--- config.mk ---
export PLATFORM = ihp-sg13g2
export DESIGN_NAME = psk_demod
export DESIGN_NICKNAME = d
export VERILOG_FILES = /design/src/rtl/psk_demod_pkg.sv /design/src/rtl/psk_integrate_dump.sv /design/src/rtl/psk_demod.sv
export SDC_FILE = /design/constraint.sdc
export NUM_CORES = 1
export LEC_CHECK = 0
export BUFFER_PORTS_ARGS = -buffer_cell sg13g2_buf_2
export CAP_MARGIN = 15
export CORE_MARGIN = 20
export CORE_UTILIZATION = 50
export CTS_CLUSTER_DIAMETER = 100
export DETAILED_ROUTE_END_ITERATION = 10
export PLACE_DENSITY = 0.66
export SLEW_MARGIN = 20
export SYNTH_ARGS = -nofsm -noshare
export SYNTH_HDL_FRONTEND = slang
export SYNTH_SLANG_ARGS = --single-unit
export TNS_END_PERCENT = 20
--- constraint.sdc ---
create_clock -name clk_16M384 -period 6.66 [get_ports clk_16M384]
set_input_delay 0.999 -clock clk_16M384 [delete_from_list [all_inputs] [get_ports clk_16M384]]
set_output_delay 0.999 -clock clk_16M384 [all_outputs]
set_load 0.01 [all_outputs]
--- src/rtl/psk_demod_pkg.sv ---
// Shared constants and types for the PSK demodulator slice.
package psk_demod_pkg;

   localparam int SAMPLES_PER_SYM = 16;
   localparam int PH_W            = 4;

   typedef logic [PH_W-1:0] ph_t;

   localparam ph_t PH_LAST = PH_W'(SAMPLES_PER_SYM - 1);

   typedef enum logic {
      MODE_QPSK = 1'b0,
      MODE_BPSK = 1'b1
   } mode_e;

   function automatic int acc_width(input int width);
      return 2 * width + 4;
   endfunction

   function automatic int tdata_width(input int bytes);
      return ((bytes < 1) ? 1 : bytes) * 8;
   endfunction

endpackage

--- src/rtl/psk_integrate_dump.sv ---
// One branch of the demodulator: mix with carrier, integrate over a symbol, dump the sign.
module psk_integrate_dump
   import psk_demod_pkg::*;
#(
   parameter int WIDTH = 12
) (
   input  logic                    clk_16M384,
   input  logic                    rst_16M384,
   input  logic signed [WIDTH-1:0] in_smp,
   input  logic signed [WIDTH-1:0] carrier,
   input  logic                    s1_vld,
   input  ph_t                     ph,
   output logic                    dec_bit
);

   localparam int ACC_W = acc_width(WIDTH);
   localparam int PW    = 2 * WIDTH;

   logic signed [PW-1:0]    smp_x;
   logic signed [PW-1:0]    car_x;
   logic signed [PW-1:0]    prod;
   logic signed [ACC_W-1:0] prod_x;
   logic signed [ACC_W-1:0] acc;
   logic signed [ACC_W-1:0] sum;

   always_comb begin
      smp_x  = {{WIDTH{in_smp[WIDTH-1]}}, in_smp};
      car_x  = {{WIDTH{carrier[WIDTH-1]}}, carrier};
      prod_x = {{(ACC_W-PW){prod[PW-1]}}, prod};
      sum    = acc + prod_x;
   end

   // prod is the stage-1 product; ph and s1_vld from the top describe that same sample
   always_ff @(posedge clk_16M384) begin
      if (rst_16M384) begin
         prod    <= '0;
         acc     <= '0;
         dec_bit <= 1'b0;
      end else begin
         prod <= smp_x * car_x;
         if (s1_vld)
            acc <= (ph == '0) ? prod_x : sum;
         if (s1_vld && ph == PH_LAST)
            dec_bit <= ~sum[ACC_W-1];
      end
   end

endmodule

--- src/rtl/psk_demod.sv ---
// BPSK/QPSK integrate-and-dump demodulator, 16 samples per symbol, AXIS output.
module psk_demod
   import psk_demod_pkg::*;
#(
   parameter int WIDTH = 12,
   parameter int BYTES = 1
) (
   input  logic                           clk_16M384,
   input  logic                           rst_16M384,
   input  logic signed [WIDTH-1:0]        in_I,
   input  logic signed [WIDTH-1:0]        in_Q,
   input  logic                           in_vld,
   input  logic                           in_is_bpsk,
   input  logic                           in_last,
   input  logic signed [WIDTH-1:0]        carrier_I,
   input  logic signed [WIDTH-1:0]        carrier_Q,
   output logic [tdata_width(BYTES)-1:0]  m_tdata,
   output logic                           m_tvalid,
   input  logic                           m_tready,
   output logic                           m_tlast,
   output logic                           m_tuser,
   output logic                           overflow,
   output logic                           sym_clk_1M024
);

   localparam int DW = tdata_width(BYTES);

   logic  s1_vld, s1_last, s1_bpsk;
   ph_t   ph;
   mode_e mode_q, dec_mode;
   logic  last_q, dec_last, dec_vld;
   logic  dec_i, dec_q, q_bit;
   logic  sym_end;

   psk_integrate_dump #(.WIDTH(WIDTH)) u_int_i (
      .clk_16M384 (clk_16M384),
      .rst_16M384 (rst_16M384),
      .in_smp     (in_I),
      .carrier    (carrier_I),
      .s1_vld     (s1_vld),
      .ph         (ph),
      .dec_bit    (dec_i)
   );

   psk_integrate_dump #(.WIDTH(WIDTH)) u_int_q (
      .clk_16M384 (clk_16M384),
      .rst_16M384 (rst_16M384),
      .in_smp     (in_Q),
      .carrier    (carrier_Q),
      .s1_vld     (s1_vld),
      .ph         (ph),
      .dec_bit    (dec_q)
   );

   always_comb begin
      sym_end       = s1_vld && (ph == PH_LAST);
      q_bit         = (dec_mode == MODE_BPSK) ? 1'b0 : dec_q;
      sym_clk_1M024 = ~ph[PH_W-1];
   end

   always_ff @(posedge clk_16M384) begin
      if (rst_16M384) begin
         s1_vld   <= 1'b0;
         s1_last  <= 1'b0;
         s1_bpsk  <= 1'b0;
         ph       <= '0;
         mode_q   <= MODE_QPSK;
         last_q   <= 1'b0;
         dec_vld  <= 1'b0;
         dec_last <= 1'b0;
         dec_mode <= MODE_QPSK;
         m_tvalid <= 1'b0;
         m_tdata  <= '0;
         m_tlast  <= 1'b0;
         m_tuser  <= 1'b0;
         overflow <= 1'b0;
      end else begin
         s1_vld  <= in_vld;
         s1_last <= in_last;
         s1_bpsk <= in_is_bpsk;

         // any invalid stage-1 slot abandons the symbol in progress
         ph <= s1_vld ? ph + 1'b1 : '0;

         if (s1_vld && ph == '0) begin
            mode_q <= mode_e'(s1_bpsk);
            last_q <= s1_last;
         end else if (s1_vld) begin
            last_q <= last_q | s1_last;
         end

         dec_vld <= sym_end;
         if (sym_end) begin
            dec_last <= last_q | s1_last;
            dec_mode <= mode_q;
         end

         if (dec_vld && (!m_tvalid || m_tready)) begin
            m_tvalid <= 1'b1;
            m_tdata  <= DW'({dec_i, q_bit});
            m_tlast  <= dec_last;
            m_tuser  <= (dec_mode == MODE_BPSK);
         end else if (dec_vld) begin
            overflow <= 1'b1;
         end else if (m_tready) begin
            m_tvalid <= 1'b0;
         end
      end
   end

endmodule

==> qor_table.md <==
| Result | This run |
|:---|:---|
| Status | complete, but fails checks |
| Violated checks | fanout limit |
| Half-perimeter wire length after placement | 56700 µm |
| Global-route track usage on Metal2 | 20.2% |
| Peak supply drop | 7.73 mV |
| Launching element of the worst setup path | in_I[1] |
| Initial antenna violation count | 0 |
| Worst hold path startpoint | s1_bpsk |
| Register clock-pin slew on the reported worst setup and hold paths | 0.02 ns |
| Number of vias after detailed routing | 21400 |
| Reg-to-Reg Start | u_int_i.prod[1] |
| Final core utilization | 52.6% |
| Final critical-path setup slack | 2.05 ns |
| Yosys synthesis warning count | 1 |
| Maximum fanout count along the critical path | 8 |
| Number of setup buffers added after CTS | 0 |
| Type of the setup path with the least slack | in2reg |
| Post-synth top cells | nand2_1, xnor2_1, o21ai_1 |
| Sinks on Clock Net | 124 |
| Final number of max-transition violations | 0 |
| Number of tap cells added at floorplan | 0 |
| Minimum clock period after layout | 4.61 ns |
| TritonCTS buffer count | 49 |
| Net total in the final layout | 3714 |
| DRT Pass-1 Iters | 5 |
| Effective utilization at floorplan | 51.0% |
| Final hold vios | 0 |
| Final wirelength | 69800 µm |
| Worst slack at placement | 1.75 ns |
| Top cells by area, synth | xnor2_1, dfrbpq_1, nand2_1, o21ai_1, nor2_1 |
| Post-detailed-route wirelength per cell | 19.1 µm |
| Critical Path Source Type | input pin |
| Setup repair after global routing missed its margin | no |
| Final period utilization | 69.2% |
| Number of distinct library cell variants in the gate-level netlist after synthesis | 42 |
| Power per Cell Area | 149 nW/µm² |
| Total grt overflow | 0 |
| Global placement routability congestion | 0.500 |
| Critical Path AT | 4.77 ns |
| Number of violations of the max-capacitance limit | 0 |
| Post-layout total power | 6.22 mW |
| PostCTS Resize Cnt | 0 |
| Number of buffer cells added on primary ports | 60 |
| Total number of placement rows | 74 |
| Syn Area/Cell | 11.3 µm² |
| First-pass GRT wire length | 116000 µm |
| Die Y | 325 µm |
| Later-pin clock latency in the skew report | 0.30 ns |
| Clock tree from TritonCTS | done |
| Metal3 Track Usage GR | 14.2% |
| Global-route usage over all layers | 8.45% |
| Pin count of the biggest net entering global routing | 17 |
| # setup viols final | 0 |
| Die outline width | 325 µm |
| Buffers plus inverters on the worst setup path | 5 |
| Master of the slowest instance on the critical path | a221oi_1 |
| Top cell family by delay on the critical path | compound AO/OA/AOI/OAI gates |
| Most frequent cell after synthesis | nand2_1 |
| Number of diodes | 0 |
| Post-Layout Cell Count | 3662 |
| Required time of the critical path | 6.82 ns |
| Root buffer cell | buf_16 |
| Number of buffers on the longest clock path | 3 |
| Number of DRC violations after detailed routing | 0 |
| Post-Place Cells | 3609 |
| Core ar. | 79600 µm² |
| Via density | 5.85 |
| Share of layout cells above drive strength 1 | 3.90% |
| Slowest cell delay on critical path | 0.29 ns |
| Most frequent CP cell | o21ai_1 |
| Worst Clk Skew | 0.0190 ns |
| Netlist area before placement | 40600 µm² |
| Metal4 Resource Use GR | 0.0442% |
| Post-synthesis cell type with the largest combined area | xnor2_1 |
| Worst relative slew slack | 68.3% |
| FMAX | 217 MHz |
| Die Area | 106000 µm² |
| Final ANT Viol Nets | 0 |
| Synthesized flop and latch total | 124 |
| Share of the synthesized area in the top cell type | 15.3% |
| Seq/Total Area, Yosys | 15.0% |
| Gr busiest metal | Metal2 |
| Hold buffers post-CTS | 0 |
| Type of the worst min-delay path | reg2reg |
| Pins over their fanout limit | 1 |
| Standby leakage power | 2520 nW |
| Number of global-route vias before repair | 20700 |
| Most used flip-flop cell after synthesis | dfrbpq_1 |
| Initial DRC Count | 931 |
| P&R area growth vs syn | 3.22% |
| CP Capture Type | register |
| Instance count of the mapped netlist | 3604 |
| I/O pin count | 67 |
| Measured slew at the worst slew-check pin | 0.796 ns |
| Setup TNS Final | 0 ns |
| Deepest level of the CTS H-tree | 5 |
## sequential cells by signal (all words and copies together) (netlist names), 2 cells and up
register,flops
ph,4
u_int_q.prod,24
u_int_i.prod,24
m_tdata,2
u_int_q.acc,28
u_int_i.acc,28
## worst paths after layout
check	endpoint	slack [ns]	cells past startpoint
max reg2reg	u_int_i.acc[27]	2.89	24
max	u_int_i.prod[23]	2.05	27
min	mode_q	0.29	2
min reg2reg	mode_q	0.29	2
## worst min-delay path: cells and delay by family (launching register included)
family             cells  cell delay (ns)
and+or+nand+nor        1             0.04
DFF                    1             0.16
AOI/OAI and AO/OA      1             0.05
## cell type report
cell class | instances | area [µm²]
fill | 4950 | 37700
multi-input combinational | 2955 | 29900
sequential | 124 | 6070
clock buffer | 49 | 2220
timing repair buffer | 258 | 1980
tie | 130 | 943
inverter | 142 | 778
clock inverter | 4 | 21.8
## layer usage
| layer | vias to the layer above | part of all wire, % | wire (µm) |
|---|---|---|---|
| Metal3 | 283 | 45 | 31300 |
| Metal5 | - | 0.042 | 29 |
| Metal2 | 9290 | 53 | 37300 |
| Metal4 | 9 | 1.7 | 1190 |
| Metal1 | 11800 | - | - |
## layout by cell type, fill, tap and decap left out, types with 8 or more instances in the layout
cell type	netlist	layout
nor4_1	17	17
nand3_1	78	78
mux2_1	53	53
and2_1	132	132
nor2_1	347	347
tiehi	1	124
o21ai_1	373	373
inv_1	139	143
a21oi_1	209	209
buf_16	2	49
nor3_1	71	71
nand2_1	528	528
a21oi_2	8	8
dfrbpq_1	124	124
a22oi_1	117	117
or2_1	103	103
xor2_1	141	141
and3_1	10	10
buf_1	230	198
nand3b_1	17	17
xnor2_1	429	429
nand2b_1	84	84
nand4_1	50	50
nor2b_1	54	54
a221oi_1	31	31
nand2_2	10	10
a21o_1	65	65
buf_2	74	60
## through the flow
step / cell area (µm²) / hold WS (ns)
6_report: 41900 / 0.288
5_1_grt: 41900 / 0.311
4_1_cts: 41900 / 0.289
3_5_place_dp: 39600 / 0.284
3_3_place_gp: 39600 / 0.283
2_1_floorplan: 41500 / 0.273
## report_power, final
part / internal, mW / switching [mW]
Clock: 1.06 / 0.352
Sequential: 1.26 / 0.120
Combinational: 1.50 / 1.92
## kinds of logic after synthesis
logic type	count (synthesis)	synth area share, %
AND/OR/NAND/NOR	1525	31.1
AO/OA/AOI/OAI	806	19.7
XOR/XNOR	570	20.4
buffers and inverters	523	11.4
flip-flops	124	15.0
multiplexers	54	2.46
other	2	0.0358
(Power assumes the default switching activity.)
